$ cat config.mk
export PLATFORM = ihp-sg13g2
export DESIGN_NAME = uart_tx_ctrl
export DESIGN_NICKNAME = d
export VERILOG_FILES = /design/src/rtl/uart_tx_ctrl_pkg.sv /design/src/rtl/uart_tx_ctrl_parity_gen.sv /design/src/rtl/uart_tx_ctrl.sv
export SDC_FILE = /design/constraint.sdc
export NUM_CORES = 1
export LEC_CHECK = 0
export BUFFER_PORTS_ARGS = -buffer_cell sg13g2_buf_4
export CAP_MARGIN = 10
export CORE_MARGIN = 20
export CORE_UTILIZATION = 40
export DETAILED_ROUTE_END_ITERATION = 8
export PLACE_DENSITY = 0.58
export SLEW_MARGIN = 20
export SYNTH_ARGS = -nofsm -noshare
export SYNTH_HDL_FRONTEND = slang
export SYNTH_SLANG_ARGS = --single-unit
$ cat constraint.sdc
create_clock -name clk -period 1.7 [get_ports clk]
set_input_delay 0.255 -clock clk [delete_from_list [all_inputs] [get_ports clk]]
set_output_delay 0.255 -clock clk [all_outputs]
set_load 0.1 [all_outputs]
$ cat src/rtl/uart_tx_ctrl_pkg.sv
// rtl/uart_tx_ctrl_pkg.sv - shared constants, FSM state encoding and helpers for the UART transmit sequencer
package uart_tx_ctrl_pkg;

    localparam int   DATA_WIDTH = 8;
    localparam logic IDLE_LEVEL = 1'b1;

    typedef enum logic [2:0] {
        ST_IDLE   = 3'd0,
        ST_START  = 3'd1,
        ST_DATA   = 3'd2,
        ST_PARITY = 3'd3,
        ST_STOP   = 3'd4
    } tx_state_t;

    // Tick counter width: enough bits for TICKS_PER_BIT-1, never narrower than one bit.
    function automatic int tick_width(input int ticks);
        return (ticks > 1) ? $clog2(ticks) : 1;
    endfunction

endpackage

$ cat src/rtl/uart_tx_ctrl_parity_gen.sv
// rtl/uart_tx_ctrl_parity_gen.sv - parity bit generator (even or odd) for one data byte
module parity_gen
    import uart_tx_ctrl_pkg::*;
(
    input  logic                  even_odd,
    input  logic [DATA_WIDTH-1:0] tx_data_in,
    output logic                  parity_bit
);

    // Even parity makes the total count of ones even; odd parity makes it odd.
    always_comb begin
        parity_bit = even_odd ? (^tx_data_in) : (~^tx_data_in);
    end

endmodule

$ cat src/rtl/uart_tx_ctrl.sv
// rtl/uart_tx_ctrl.sv - UART transmit sequencer: start, data LSB-first, optional parity, stop bit(s)
module uart_tx_ctrl
    import uart_tx_ctrl_pkg::*;
#(
    parameter int TICKS_PER_BIT = 16,
    parameter int STOP_BITS     = 1
)(
    input  logic                  clk,
    input  logic                  rst,
    input  logic                  baud_tick,
    input  logic [DATA_WIDTH-1:0] tx_data_in,
    input  logic                  tx_valid,
    output logic                  tx_ready,
    input  logic                  parity_en,
    input  logic                  even_odd,
    output logic                  tx_serial,
    output logic                  tx_busy,
    output logic                  tx_done
);

    localparam int            TW       = tick_width(TICKS_PER_BIT);
    localparam logic [TW-1:0] TICK_MAX = TW'(TICKS_PER_BIT - 1);

    tx_state_t             state;
    tx_state_t             next_state;
    logic [TW-1:0]         tick_cnt;
    logic [2:0]            bit_idx;
    logic                  stop_cnt;
    logic [DATA_WIDTH-1:0] data_q;
    logic                  par_en_q;
    logic                  even_odd_q;
    logic                  done_q;
    logic                  parity_bit;
    logic                  accept;
    logic                  bit_end;
    logic                  last_stop;

    assign accept    = tx_valid && (state == ST_IDLE);
    assign bit_end   = baud_tick && (tick_cnt == TICK_MAX);
    assign last_stop = (STOP_BITS < 2) ? 1'b1 : stop_cnt;

    // Parity follows the latched byte and mode, so it cannot change mid-frame.
    parity_gen u_parity_gen (
        .even_odd   (even_odd_q),
        .tx_data_in (data_q),
        .parity_bit (parity_bit)
    );

    // State register; reset drops any frame in flight and returns to IDLE.
    always_ff @(posedge clk or posedge rst) begin
        if (rst) begin
            state <= ST_IDLE;
        end else begin
            state <= next_state;
        end
    end

    // Next-state: each serial bit ends on the baud tick that wraps the tick counter.
    always_comb begin
        next_state = state;
        case (state)
            ST_IDLE: begin
                if (accept) next_state = ST_START;
            end
            ST_START: begin
                if (bit_end) next_state = ST_DATA;
            end
            ST_DATA: begin
                if (bit_end && (bit_idx == 3'd7)) begin
                    next_state = par_en_q ? ST_PARITY : ST_STOP;
                end
            end
            ST_PARITY: begin
                if (bit_end) next_state = ST_STOP;
            end
            ST_STOP: begin
                if (bit_end && last_stop) next_state = ST_IDLE;
            end
            default: next_state = ST_IDLE;
        endcase
    end

    // Outputs decoded from state so the line goes high as soon as reset asserts.
    always_comb begin
        tx_serial = IDLE_LEVEL;
        case (state)
            ST_START:  tx_serial = 1'b0;
            ST_DATA:   tx_serial = data_q[bit_idx];
            ST_PARITY: tx_serial = parity_bit;
            ST_STOP:   tx_serial = 1'b1;
            default:   tx_serial = IDLE_LEVEL;
        endcase
        tx_ready = (state == ST_IDLE);
        tx_busy  = (state != ST_IDLE);
        tx_done  = done_q;
    end

    // Tick counter: cleared on accept (a tick on that cycle is not counted), wraps at end of bit.
    always_ff @(posedge clk or posedge rst) begin
        if (rst) begin
            tick_cnt <= '0;
        end else if (accept) begin
            tick_cnt <= '0;
        end else if ((state != ST_IDLE) && baud_tick) begin
            tick_cnt <= bit_end ? '0 : tick_cnt + 1'b1;
        end
    end

    // Data bit index and stop-bit counter; the index holds at 7 rather than wrapping.
    always_ff @(posedge clk or posedge rst) begin
        if (rst) begin
            bit_idx  <= 3'd0;
            stop_cnt <= 1'b0;
        end else if (accept) begin
            bit_idx  <= 3'd0;
            stop_cnt <= 1'b0;
        end else begin
            if ((state == ST_DATA) && bit_end && (bit_idx != 3'd7)) begin
                bit_idx <= bit_idx + 3'd1;
            end
            if ((state == ST_STOP) && bit_end) begin
                stop_cnt <= ~stop_cnt;
            end
        end
    end

    // Frame parameters captured on accept; later input changes are ignored.
    always_ff @(posedge clk or posedge rst) begin
        if (rst) begin
            data_q     <= '0;
            par_en_q   <= 1'b0;
            even_odd_q <= 1'b0;
        end else if (accept) begin
            data_q     <= tx_data_in;
            par_en_q   <= parity_en;
            even_odd_q <= even_odd;
        end
    end

    // Done pulse lands in the first IDLE cycle, alongside tx_ready.
    always_ff @(posedge clk or posedge rst) begin
        if (rst) begin
            done_q <= 1'b0;
        end else begin
            done_q <= (state == ST_STOP) && bit_end && last_stop;
        end
    end

endmodule
Yosys cells after proc, flatten, opt, wreduce, memory -nomap -nowiden
Cells that the tools add are included.
- $add $sub $neg: 2
- magnitude comparators: 1
- equal/unequal tests: 12
- multiplexer cells: 16
- reduce and logical (&&, ||, !) cells: 14
- operators with widths (kind ; count):
    3-bit 2-to-1 mux ; 8
    3-bit case mux with 5 select lines ; 1
    4-bit 2-to-1 mux ; 3
    2-bit != test (second input constant) ; 4
    8-bit XNOR reduction ; 1
    8-bit XOR reduction ; 1
    1-bit logical AND ; 7
    3-bit by 2-bit == test with 1-bit output (second input constant) ; 2
    3-bit == test (second input constant) ; 2
    5-bit AND reduction ; 1
    4-bit by 1-bit adder with 4-bit output (second input constant) ; 1
    4-bit == test (second input constant) ; 1
    3-bit by 4-bit < comparator with 1-bit output (second input constant) ; 1
    2-bit nonzero test ; 2
    3-bit by 1-bit adder with 3-bit output (second input constant) ; 1
    1-bit binary-select mux with 3-bit select ; 1
    3-bit by 1-bit == test with 1-bit output (second input constant) ; 1
    3-bit zero test ; 1
    3-bit != test (second input constant) ; 1
    1-bit case mux with 3 select lines ; 1
    3-bit nonzero test ; 1
    1-bit 2-to-1 mux ; 2
    2-bit by 1-bit != test with 1-bit output (second input constant) ; 1
- register bits after elaboration: 21
- input bits: 14
- output and inout port bits: 4
- logic and storage cells: 52

Depth between registers and ports, before layout
Gate-level depths: netlist of run 1.
- word-level depth: 6
- mapped depth: 7
- mapped depth without buffers: 6

Modules after synthesis
From an unflattened synthesis of run 1, not the netlist that was laid out.
- cell total of the unflattened synthesis: 107
- area total of the unflattened synthesis: 2024.8 µm²
- by module, submodules not included (module ; instances ; cells an instance ; area each (µm²) ; seq. area each (µm²)):
    uart_tx_ctrl ; 1 ; 99 ; 1908.7 ; 1028.8
    parity_gen ; 1 ; 8 ; 116.1 ; 0.0

Least setup slack after synthesis of run 1
Ideal clock, no wire load.
- path type: register -> register
- from: register state[0]
- to: register data_q[0]
- library setup time: 0.118 ns
- arrival: 1.232 ns
- required time: 1.582 ns
- path slack: 0.350 ns
- stages on the path, launching flop included: 8
- buffers on the path: 2
- clock period less this slack: 1.350 ns
- path through: dfrbpq_1 > buf_8 > nor2_2 > nand2_2 > inv_4 > nand2_2 > buf_4 > mux2_1
- longest elaborated chain between the ends: 2
- RTL lines (item ; line ; source):
    start: declaration ; uart_tx_ctrl.sv:24 ; tx_state_t state;
    start signal: assignment ; uart_tx_ctrl.sv:54 ; state <= next_state;
    3-bit zero test ; - ;
    via tx_ready ; uart_tx_ctrl.sv:13 ; output logic tx_ready,
    1-bit logical AND ; uart_tx_ctrl.sv:38 ; assign accept = tx_valid && (state == ST_IDLE);
    end signal: assignment ; uart_tx_ctrl.sv:134 ; data_q <= tx_data_in;
    end: declaration ; uart_tx_ctrl.sv:29 ; logic [DATA_WIDTH-1:0] data_q;
The timed path passes the listed nets, and every way through them passes these cells.
A chain may end at the register's enable or synchronous reset.

Final worst setup path of run 1
- from: register bit_idx[1]
- to: output tx_serial
- longest elaborated chain between the ends: 3
- RTL lines (item ; line ; source):
    start: declaration ; uart_tx_ctrl.sv:27 ; logic [2:0] bit_idx;
    start signal: assignment ; uart_tx_ctrl.sv:119 ; bit_idx <= bit_idx + 3'd1;
    1-bit binary-select mux with 3-bit select ; uart_tx_ctrl.sv:88 ; ST_DATA: tx_serial = data_q[bit_idx];
    1-bit 2-to-1 mux (implied by the code) ; uart_tx_ctrl.sv:88 ;
    1-bit case mux with 3 select lines ; uart_tx_ctrl.sv:86 ; case (state)
    end: declaration ; uart_tx_ctrl.sv:16 ; output logic tx_serial,
No other way between the ends. The select of a mux whose other input is x is not followed.

==> results of run 1 <==
-- power groups by stage --
stage / registers (mW) / clock network, mW / logic (mW)
2_1_floorplan: 1.02 / 0 / 0.511
3_3_place_gp: 1.05 / 0 / 0.612
3_5_place_dp: 1.06 / 0 / 0.615
4_1_cts: 1.05 / 0.236 / 0.618
5_1_grt: 1.07 / 0.258 / 0.661
6_report: 1.05 / 0.229 / 0.612
-- worst max-delay path: stages (launching register included) --
cell,delay [ps]
dfrbpq_1,260
mux4_1,260
and2_1,80
a21oi_1,90
a22oi_1,90
and3_1,100
buf_4,130
-- logic make-up after synthesis --
group	Yosys count	synth area share
simple gates	35	0.170
mux	12	0.127
flops	21	0.508
buf+inv	10	0.0430
xor+xnor	10	0.0716
compound gates	17	0.0805
-- routing by layer --
layer   vias to the layer above  global-route usage
Metal5                        -                   0
Metal4                        0                   0
Metal3                        9              0.0640
Metal2                      360               0.102
Metal1                      443                   -
-- state kept, by name (all words and copies together), names as in the netlist --
| register | cells |
|---|---|
| data_q | 8 |
| tx_done | 1 |
| state | 3 |
| bit_idx | 3 |
| even_odd_q | 1 |
| par_en_q | 1 |
| tick_cnt | 4 |
-- area by class of cell --
class,instances,area share
Sequential cell,21,0.437
Multi-Input combinational cell,74,0.387
Timing Repair Buffer,21,0.117
Clock buffer,5,0.0308
Inverter,8,0.0208
Clock inverter,3,0.00694
-- cell usage in the layout, fill, tap and decap left out, drive strengths merged, types with 2 or more instances in the layout --
cell type	instances
xor2	2
xnor2	8
and2	4
nand3	5
nor4	2
mux4	2
dfrbpq	21
nand2	8
nor2	7
nand4	3
a21oi	5
mux2	10
inv	11
buf	26
a22oi	2
o21ai	9
-- path summary, 6_finish.rpt --
path | slack [ps] | start | to | depth (start not counted)
setup / recovery | 240 | bit_idx[1]$_DFFE_PP0P_ | tx_serial | 6
hold reg to reg | 320 | bit_idx[2]$_DFFE_PP0P_ | bit_idx[2]$_DFFE_PP0P_ | 2
max in group asynchronous | 980 | rst | tx_done$_DFF_PP0_ | 3
min in group asynchronous | 430 | rst | tick_cnt[2]$_DFFE_PP0P_ | 2
hold / removal | 240 | tx_valid | bit_idx[2]$_DFFE_PP0P_ | 2
setup reg to reg | 520 | state[2]$_DFFE_PP0P_ | even_odd_q$_DFFE_PP0P_ | 6
==> impl_results.md, run 1 <==
* Clock Latency Late Sink at 190 ps
* Critical Path RT at 1440 ps
* Finished Cell Area at 2350 um2
* Area Overhead vs Synth at 16.1%
* Max Clock Skew at 3.22 ps
* Internal cell power at around 1.3 mW
* Buffers on Ports at 17
* Max Buffers Root-to-Sink at 2
* Crit path kind: reg2out
* DR iter-0 viols at 32
* DR vias at 812
* Clock power frac at 0.121
* Ports at 18
* Clock root buffer: buf_4
* Cell accounting for the most synthesized area: dfrbpq_1
* Crit-path max FO at 5
* Comb power frac at 0.324
* Netlist Area Pre-Place at between 2000 and 2500 um2
* Pin count of the biggest net entering global routing at 9
* Top layer in use: Metal4
* GP Congestion at a little under 0.5
* Cts hold-fix bufs at 0
* TritonCTS Buffers at 5
* Post-synth top area share at 0.508
* Antenna violations before repair at 0
* Setup Buffers After CTS at 0
* Die ar. at 12400 um2
* Seq/Total Area, Yosys at 0.508
* Max Slew Vio Count at 0
* Area contributors post-synth: dfrbpq_1, mux2_1, xnor2_1
* Worst VDD drop at approximately 4700 uV
* Pre-CTS WS at between 400 and 500 ps
* Switch Pwr at approximately 0.55 mW
* Area of the multi-input gates at 911 um2
* Slew HR at 0.909
* Total power draw at roughly 1.9 mW
* Critical Path AT at 1200 ps
* Fillers at approximately 290
* CP startpoint kind: register
* #FFs+latches synth at 21
* Final nets at 145
* YS warnings at 1
* Global route overflow at 0
* Antenna Nets Post-Route at 0
* WL Metal2 at around 1700 um
* # Taps at 0
* Inst Count DP at around 120
* Gr usage total at 0.0402
* DRC at 0
* ANT cells at 0
* Die Ht at 111 um
* Share of cells above drive strength 1 at 0.220
* Final setup vio count at 0
* Metal4 wire len at 39 um
* MaxCap Viol Count at 0
* Clock transition at path regs at around 40 ps
* First-pass GRT wire length at 5330 um
* Synth Instances at 105
* Depth of the CTS H-tree at 2
* HP Class: in2reg
* Syn Nets at 119
* Reg area at 1030 um2
* Yosys cell types at 28
* DIE WIDTH at 111 um
* Post-route non-filler standard cell count at between 100 and 150
* Tightest Pin Transition at 229 ps
* Fmax at 0.686 GHz
* Most common cell in the netlist: dfrbpq_1
* Area after DPL at 2260 um2
* Starting density of the core at 0.422
* PD cells at between 800 and 900 nW/um2
* Final Util at 0.490
* Metal3 Routed Length at around 1500 um
* Fin Setup TNS at 0 ps
* Setup WS post-layout at about 240 ps
* Synth cell count leaders: dfrbpq_1, mux2_1, o21ai_1, xnor2_1, inv_1
* Pins over their fanout limit at 0
* Post-cts resize count at 0
* Routed len/inst at 24.6 um
* Ys flop type: dfrbpq_1
* CTS tree: done
* Sw Share at 0.289
* Final WL at 3240 um
* Pleak at 164 nW
* Core footprint at 4800 um2
* Crit share post-route at 0.858
* RSZ-0062 raised after global routing: no
* Clk sinks at 21
* Final hold slack at 239 ps
* Status: complete, no violations
* Seq pwr share at 0.555
* Post-DP HPWL at 2450 um
* Mapped Avg Cell Area at 19.3 um2
* Fin crit period at 1460 ps
* Crit end category: output port
* First-pass DRT Iterations at 4
* Vias in the first global route at a little under 900
* Rows at 18
* Final hold vios at 0
* Via/cell ratio at 6.15
Note: power is estimated with default switching activity, not from simulation.
==> run 2: changes to the inputs <==
--- a/config.mk
+++ b/config.mk
@@ -5,6 +5,7 @@
 export SDC_FILE = /design/constraint.sdc
 export NUM_CORES = 1
 export LEC_CHECK = 0
+export ABC_AREA = 1
 export BUFFER_PORTS_ARGS = -buffer_cell sg13g2_buf_4
 export CAP_MARGIN = 10
 export CORE_MARGIN = 20
==> run 2 against run 1 <==
  * Setup slack improved by 95 ps
  * Via count grew 12%
  * Worst hold slack got worse by 17 ps
  * Largest power group unchanged
  * Largest cell class unchanged
  * Flip-flop and latch count unchanged
  * Cell count rose by 18%
  * Sequential share of layout area fell by 0.66 points
  * First-iteration DRC count up 28%
  * Synthesized area is 2.2% higher
  * Power grew 10%
  * Maximum frequency up 6.9%
==> impl_results.md, run 2 <==
* Starting density of the core at 0.426 (+0.00365)
* Clock Latency Late Sink at 190 ps (about the same)
* Switch Pwr at 0.721 mW (+32%)
* Crit path kind: reg2out
* Worst VDD drop at 7360 uV (+58%)
* Tightest Pin Transition at 246 ps (+16.8 ps)
* ANT cells at 0 (unchanged)
* Metal4 wire len at 43 um (+10%)
* Sw Share at 0.346 (+0.0566)
* Core footprint at 4870 um2 (+1.4%)
* Netlist Area Pre-Place at 2070 um2 (+2.2%)
* Syn Nets at 142 (+19%)
* Clk sinks at 21 (unchanged)
* Final Util at 0.491 (+0.000877)
* Cts hold-fix bufs at 0 (unchanged)
* Global route overflow at 0 (unchanged)
* WP buf/inv at 1 (unchanged)
* Total power draw at 2.08 mW (+10%)
* Max FFs per register at 8 (unchanged)
* GP Congestion at 0.473 (-3.1%)
* #FFs+latches synth at 21 (unchanged)
* Yosys cell types at 26 (-7.1%)
* Area contributors post-synth: dfrbpq_1, nand2_1, mux2_1
* Post-cts resize count at 0 (unchanged)
* Synth cell count leaders: dfrbpq_1, nand2_1, inv_1, o21ai_1, a21oi_1
* Clock power frac at 0.111 (-0.010)
* Rows at 18 (unchanged)
* Final hold vios at 0 (unchanged)
* First-pass DRT Iterations at 4 (unchanged)
* DR vias at 907 (+12%)
* Critical Path AT at 1110 ps (-90 ps)
* PD cells at 872 nW/um2 (+8.6%)
* Final nets at 169 (+17%)
* Main combinational cell family by area after synthesis: simple AND/OR/NAND/NOR gates
* Clock transition at path regs at 50 ps (about the same)
* Fraction of synthesized cell area in xor and xnor cells at 0.0490 (-0.0226)
* Metal3 Routed Length at 1490 um (+0.61%)
* Internal cell power at 1.36 mW (+1.5%)
* Die ar. at 12500 um2 (+1.4%)
* Via/cell ratio at 5.81 (-5.5%)
* Top flop regs: data_q x8, tick_cnt x4
* Post-synthesis simple-gate area fraction at 0.204 (+0.0339)
* DRC at 0 (unchanged)
* HP Class: in2reg
* Worst path cell trace: xor2_1 -> nand2_1 -> nand2_1 -> nand2b_1 -> nand2_1 -> nand2b_1 -> nand3_1 -> nand2_1 -> buf_4
* Seq/Total Area, Yosys at 0.497 (-0.0111)
* TritonCTS Buffers at 5 (unchanged)
* Commonest non-fill, non-tap cell in the layout: buf_4
* First-pass GRT wire length at 5300 um (-0.54%)
* Fmax at 0.733 GHz (+6.9%)
* Post-synth top area share at 0.497 (-0.0111)
* Final WL at 3300 um (+1.8%)
* Most frequent cell on the critical path: nand2_1
* Clock root buffer: buf_4
* RSZ-0062 raised after global routing: no
* Pins over their fanout limit at 0 (unchanged)
* Cell accounting for the most synthesized area: dfrbpq_1
* Post-DP HPWL at 2650 um (+8.3%)
* Most common cell in the netlist: dfrbpq_1
* Setup Buffers After CTS at 0 (unchanged)
* Die Ht at 112 um (+0.71%)
* Commonest non-fill, non-tap cells in the layout: buf_4, dfrbpq_1, nand2_1
* WL Metal2 at 1770 um (+2.5%)
* Slew HR at 0.902 (-0.00670)
* R2r setup slk at 590 ps (+70 ps)
* Buffers on Ports at 17 (unchanged)
* Max Clock Skew at 5.08 ps (+1.86 ps)
* Ys flop type: dfrbpq_1
* Pin count of the biggest net entering global routing at 9 (unchanged)
* Critical Path RT at 1440 ps (about the same)
* MaxCap Viol Count at 0 (unchanged)
* Synth Instances at 128 (+22%)
* Max Slew Vio Count at 0 (unchanged)
* Ports at 18 (unchanged)
* Status: complete, no violations
* Pleak at 166 nW (+1.2%)
* CP startpoint kind: register
* Area Overhead vs Synth at 15.3%
* Crit end category: output port
* Biggest register: data_q
* Post-synthesis compound-gate area fraction at 0.116 (+0.0350)
* CP top delay family: simple AND/OR/NAND/NOR gates
* # Taps at 0 (unchanged)
* Fin crit period at 1360 ps (-94.5 ps)
* Crit share post-route at 0.802 (-0.0556)
* Antenna Nets Post-Route at 0 (unchanged)
* Seq pwr share at 0.495 (-0.060)
* DIE WIDTH at 112 um (+0.71%)
* Max Buffers Root-to-Sink at 2 (unchanged)
* Fin Setup TNS at 0 ps (unchanged)
* Crit-path max FO at 4 (-1)
* Depth of the CTS H-tree at 2 (unchanged)
* Vias in the first global route at 937 (+8.2%)
* Comb power frac at 0.395 (+0.071)
* DR iter-0 viols at 41 (+28%)
* Post-synthesis mux area share at 0.0613 (-0.0658)
* Share of cells above drive strength 1 at 0.199 (-0.0210)
* Antenna violations before repair at 0 (unchanged)
* Crit path largest cell delay at 240 ps (-20 ps)
* CP max-delay cell: dfrbpq_1
* Final setup vio count at 0 (unchanged)
* Mapped Avg Cell Area at 16.2 um2 (-16%)
* YS warnings at 1 (unchanged)
* Routed len/inst at 21.2 um (-14%)
* CTS tree: done
* Gr usage total at 0.0390 (-0.00123)
## run 2: cell types whose count changed in the layout (fill, tap and decap cells not counted), moves of 3 or more
| cell | change |
|---|---|
| nand2_1 | +13 |
| inv_1 | +7 |
| a21oi_1 | +5 |
| and2_1 | -4 |
| nor2b_1 | +4 |
| nor3_1 | +4 |
| mux2_1 | -3 |
| xnor2_1 | -3 |
## run 2: worst paths after layout
path / startpoint / to / depth (start not counted)
min in group asynchronous: rst / tick_cnt[0]$_DFFE_PP0P_ / 2
worst min-delay path: parity_en / par_en_q$_DFFE_PP0P_ / 3
worst max register to register: state[2]$_DFFE_PP0P_ / even_odd_q$_DFFE_PP0P_ / 5
worst max-delay path: data_q[2]$_DFFE_PP0P_ / tx_serial / 9
max in group asynchronous: rst / data_q[7]$_DFFE_PP0P_ / 4
worst min register to register: tick_cnt[3]$_DFFE_PP0P_ / tick_cnt[3]$_DFFE_PP0P_ / 2
## run 2: power groups by stage
stage                     Clock (mW)  Combinational (mW)  Sequential, mW
after detailed placement           0               0.826            1.04
after global routing           0.254               0.898            1.05
final                          0.230               0.823            1.03
after floorplan                    0               0.703            1.01
after CTS                      0.237               0.829            1.03
after global placement             0               0.813            1.04
## run 2: area by class of cell
cell class | count | area (um2)
clock buffer | 5 | 72.6
fill | 294 | 2480
clock inverter | 3 | 16.3
inverter | 16 | 90.7
sequential | 21 | 1030
multi-input combinational | 88 | 891
timing repair buffer | 23 | 290
## run 2: cells by family after synthesis
kind of cell	after synthesis
AND/OR/NAND/NOR	49
AO/OA/AOI/OAI	25
flip-flops	21
buffers and inverters	19
XOR/XNOR	7
multiplexers	7
## run 2: worst min-delay path: stages
cell and delay, ps:
buf_4 60, nand2_1 30, o21ai_1 40
## run 2: metrics by stage
stage               instance area [um2]  worst slack, ps  std cells  hold WS, ps
finish                             2390              336        156          222
detailed placement                 2300              542        148          297
CTS                                2390              319        156          217
global route                       2390              213        156          219
global placement                   2300              572        148          293
floorplan                          2070              339        128          276
## run 2: metal layers
| metal | vias to the layer above | share of wire | track usage |
|---|---|---|---|
| Metal5 | - | 0 | 0 |
| Metal1 | 494 | - | - |
| Metal3 | 12 | 0.45 | 0.0649 |
| Metal2 | 401 | 0.54 | 0.0948 |
| Metal4 | 0 | 0.013 | 0 |
==> run 3: changes to the inputs <==
--- a/config.mk
+++ b/config.mk
@@ -11,7 +11,7 @@
 export CORE_MARGIN = 20
 export CORE_UTILIZATION = 40
 export DETAILED_ROUTE_END_ITERATION = 8
-export PLACE_DENSITY = 0.58
+export PLACE_DENSITY = 0.6
 export SLEW_MARGIN = 20
 export SYNTH_ARGS = -nofsm -noshare
 export SYNTH_HDL_FRONTEND = slang
==> constraint.sdc (replaced) <==
create_clock -name clk -period 1.1 [get_ports clk]
set_input_delay 0.165 -clock clk [delete_from_list [all_inputs] [get_ports clk]]
set_output_delay 0.165 -clock clk [all_outputs]
set_load 0.1 [all_outputs]
==> run 3 against run 2 <==
  * The flow now finishes with violations (setup timing)
  * Cell count rose by 5.1%
  * Critical path depth fell by 2
  * Setup slack got worse by 440 ps
  * Die area did not move
  * Clock power rose by 49%
  * Sequential share of layout area fell by 2.0 points
  * Clock-buffer cell count did not move
  * Worst hold slack got worse by 81 ps
  * Utilization rose by 2.8 points
  * Clock skew fell by 1.3 ps
  * Combinational power rose by 77%
  * Flip-flop and latch count did not move
  * Largest cell class unchanged
  * Highest routed layer unchanged
==> impl_results.md, run 3 (synthesis gave the netlist of run 2 again) <==
* Clock power frac at 0.101 (-0.010)
* First-pass GRT wire length at 5620 um (+6.0%)
* Post-route non-filler standard cell count at 164 (+5.1%)
* Crit-path max FO at 4 (unchanged)
* R2r worst-path depth at 5 (unchanged)
* TritonCTS Buffers at 5 (unchanged)
* Worst VDD drop at 17200 uV (+130%)
* DIE WIDTH at 112 um (unchanged)
* Rows at 18 (unchanged)
* Area after DPL at 2340 um2 (+1.7%)
* DR vias at 949 (+4.6%)
* Reg-to-reg critical path startpoint: bit_idx[1]$_DFFE_PP0P_
* Max Buffers Root-to-Sink at 2 (unchanged)
* Critical Path RT at 940 ps (-500 ps)
* Clock Latency Late Sink at 190 ps (about the same)
* GP Congestion at 0.474 (+0.13%)
* CP max-delay cell: dfrbpq_1
* Starting density of the core at 0.426 (unchanged)
* Seq pwr share at 0.471 (-0.024)
* Clock root buffer: buf_4
* Commonest non-fill, non-tap cell in the layout: buf_4
* Inst Count DP at 151 (+2.0%)
* CP startpoint kind: register
* Switch Pwr at 1.14 mW (+58%)
* Depth of the CTS H-tree at 2 (unchanged)
* Antenna Nets Post-Route at 0 (unchanged)
* R2r setup slk at 80 ps (-510 ps)
* CP endpoint: tx_serial
* Buffers on Ports at 17 (unchanged)
* Final nets at 177 (+4.7%)
* Cell count along the critical path at 7 (-2)
* FF-to-FF End: state[0]$_DFFE_PP0P_
* Gr usage total at 0.0410 (+0.00200)
* Critical Path AT at 1040 ps (-70 ps)
* Max Clock Skew at 3.75 ps (-1.33 ps)
* Routed len/inst at 20.5 um (-3.1%)
* Worst path cell trace: inv_1 -> a21oi_1 -> a22oi_1 -> nor2b_1 -> a21oi_1 -> nand2_2 -> buf_8
* Die ar. at 12500 um2 (unchanged)
* Ports at 18 (unchanged)
* Pin count of the biggest net entering global routing at 9 (unchanged)
* CTS tree: done
* Final hold vios at 0 (unchanged)
* PD cells at 1350 nW/um2 (+54%)
* Biggest register: data_q
* Final setup vio count at 1 (+1)
* CP top delay family: compound AO/OA/AOI/OAI gates
* Hold depth at 3 (unchanged)
* Slew HR at 0.900 (-0.00143)
* Crit share post-route at 1.09
* Crit path kind: reg2out
* Crit end category: output port
* Crit path launch: bit_idx[0]$_DFFE_PP0P_
* Fillers at 288 (-2.0%)
* Fin Setup TNS at -101 ps (-101 ps)
* Via/cell ratio at 5.79 (-0.47%)
* Fmax at ~0.83 GHz
* Die Ht at 112 um (unchanged)
* Global route overflow at 0 (unchanged)
* Sw Share at 0.335 (-0.0106)
* Clk sinks at 21 (unchanged)
* MaxCap Viol Count at 0 (unchanged)
* Post-DP HPWL at 2640 um (-0.57%)
* Max FFs per register at 8 (unchanged)
* ANT cells at 0 (unchanged)
* Fin crit period at 1200 ps
* Pleak at 160 nW (-3.8%)
* DRC at 0 (unchanged)
* Internal cell power at 2.26 mW (+66%)
* Top flop regs: data_q x8, tick_cnt x4
* Status: complete, but fails checks
* # Taps at 0 (unchanged)
* Commonest non-fill, non-tap cells in the layout: buf_4, nand2_1, inv_1, dfrbpq_1, o21ai_1
* Tightest Pin Transition at 250 ps (+3.57 ps)
* Comb power frac at 0.428 (+0.033)
* Setup WS post-layout at -101 ps (-438 ps)
* Failing checks: setup timing
* WP buf/inv at 2 (+1)
* HP Class: in2reg
* Finished Cell Area at 2530 um2 (+5.7%)
* Vias in the first global route at 968 (+3.3%)
* RSZ-0062 raised after global routing: yes
* Area Overhead vs Synth at 21.9%
* Most frequent cell on the critical path: a21oi_1
* Pins over their fanout limit at 0 (unchanged)
* Crit path largest cell delay at 220 ps (-20 ps)
* Clock transition at path regs at 40 ps (about the same)
* Share of cells above drive strength 1 at 0.280 (+0.0818)
* Final WL at 3360 um (+1.8%)
* Core footprint at 4870 um2 (unchanged)
* Max Slew Vio Count at 0 (unchanged)
* Antenna violations before repair at 0 (unchanged)
* DR iter-0 viols at 62 (+51%)
* First-pass DRT Iterations at 4 (unchanged)
[run 3: cell count changes in the layout (fill, tap and decap cells not counted), sizes merged]
| cell | before | now |
|---|---|---|
| buf | 28 | 36 |
[run 3: final cells by class]
| cell class | count | area, um2 | share of cell area |
|---|---|---|---|
| flip-flops and latches | 21 | 1040 | 0.411 |
| inverters | 16 | 92.5 | 0.0366 |
| repair buffers | 31 | 390 | 0.154 |
| clock inverters | 3 | 16.3 | 0.00647 |
| multi-input cells | 88 | 916 | 0.363 |
| clock buffers | 5 | 72.6 | 0.0287 |
[run 3: repair_timing]
| action | 4_1_cts | 5_1_grt |
|---|---|---|
| pin swaps | 2 | 0 |
| resized for setup | 6 | 7 |
| endpoints found under the hold margin | 0 | 0 |
| hold buffers | 0 | 0 |
| setup buffers | 4 | 1 |
| setup endpoints to repair | 1 | 8 |
[run 3: worst min-delay path, cell delays in order]
cell,delay [ps]
buf_4,60
nand2_1,40
o21ai_1,40
[run 3: worst min path at each step]
stage	from	endpoint	slack (ps)
CTS	tx_data_in[6]	data_q[6]$_DFFE_PP0P_	130
finish	parity_en	par_en_q$_DFFE_PP0P_	140
global route	parity_en	par_en_q$_DFFE_PP0P_	150
global placement	tick_cnt[3]$_DFFE_PP0P_	tick_cnt[3]$_DFFE_PP0P_	300
detailed placement	tick_cnt[3]$_DFFE_PP0P_	tick_cnt[3]$_DFFE_PP0P_	300
floorplan	tx_data_in[0]	data_q[0]$_DFFE_PP0P_	260
[run 3: power groups by stage]
stage | combinational, mW | sequential (mW) | clock [mW]
detailed placement | 1.31 | 1.61 | 0
global route | 1.59 | 1.63 | 0.380
finish | 1.46 | 1.60 | 0.342
CTS | 1.39 | 1.60 | 0.352
global placement | 1.30 | 1.61 | 0
floorplan | 1.11 | 1.56 | 0
[run 3: metrics by stage]
step | worst slack, ps | power [mW] | hold WS [ps] | utilization
final | -101 | 3.40 | 141 | 0.519
after global routing | -212 | 3.61 | 146 | 0.519
after CTS | -92.0 | 3.35 | 134 | 0.509
after detailed placement | 47.3 | 2.93 | 304 | 0.481
after global placement | 60.5 | 2.90 | 302 | 0.481
after floorplan | -81.5 | 2.67 | 264 | -
[run 3: routing by layer]
metal	part of all wire	global-route usage	vias up	wire length (um)
Metal5	0	0	-	0
Metal4	0.012	0	0	42
Metal3	0.43	0.0605	12	1440
Metal2	0.56	0.110	423	1880
Metal1	-	-	514	-
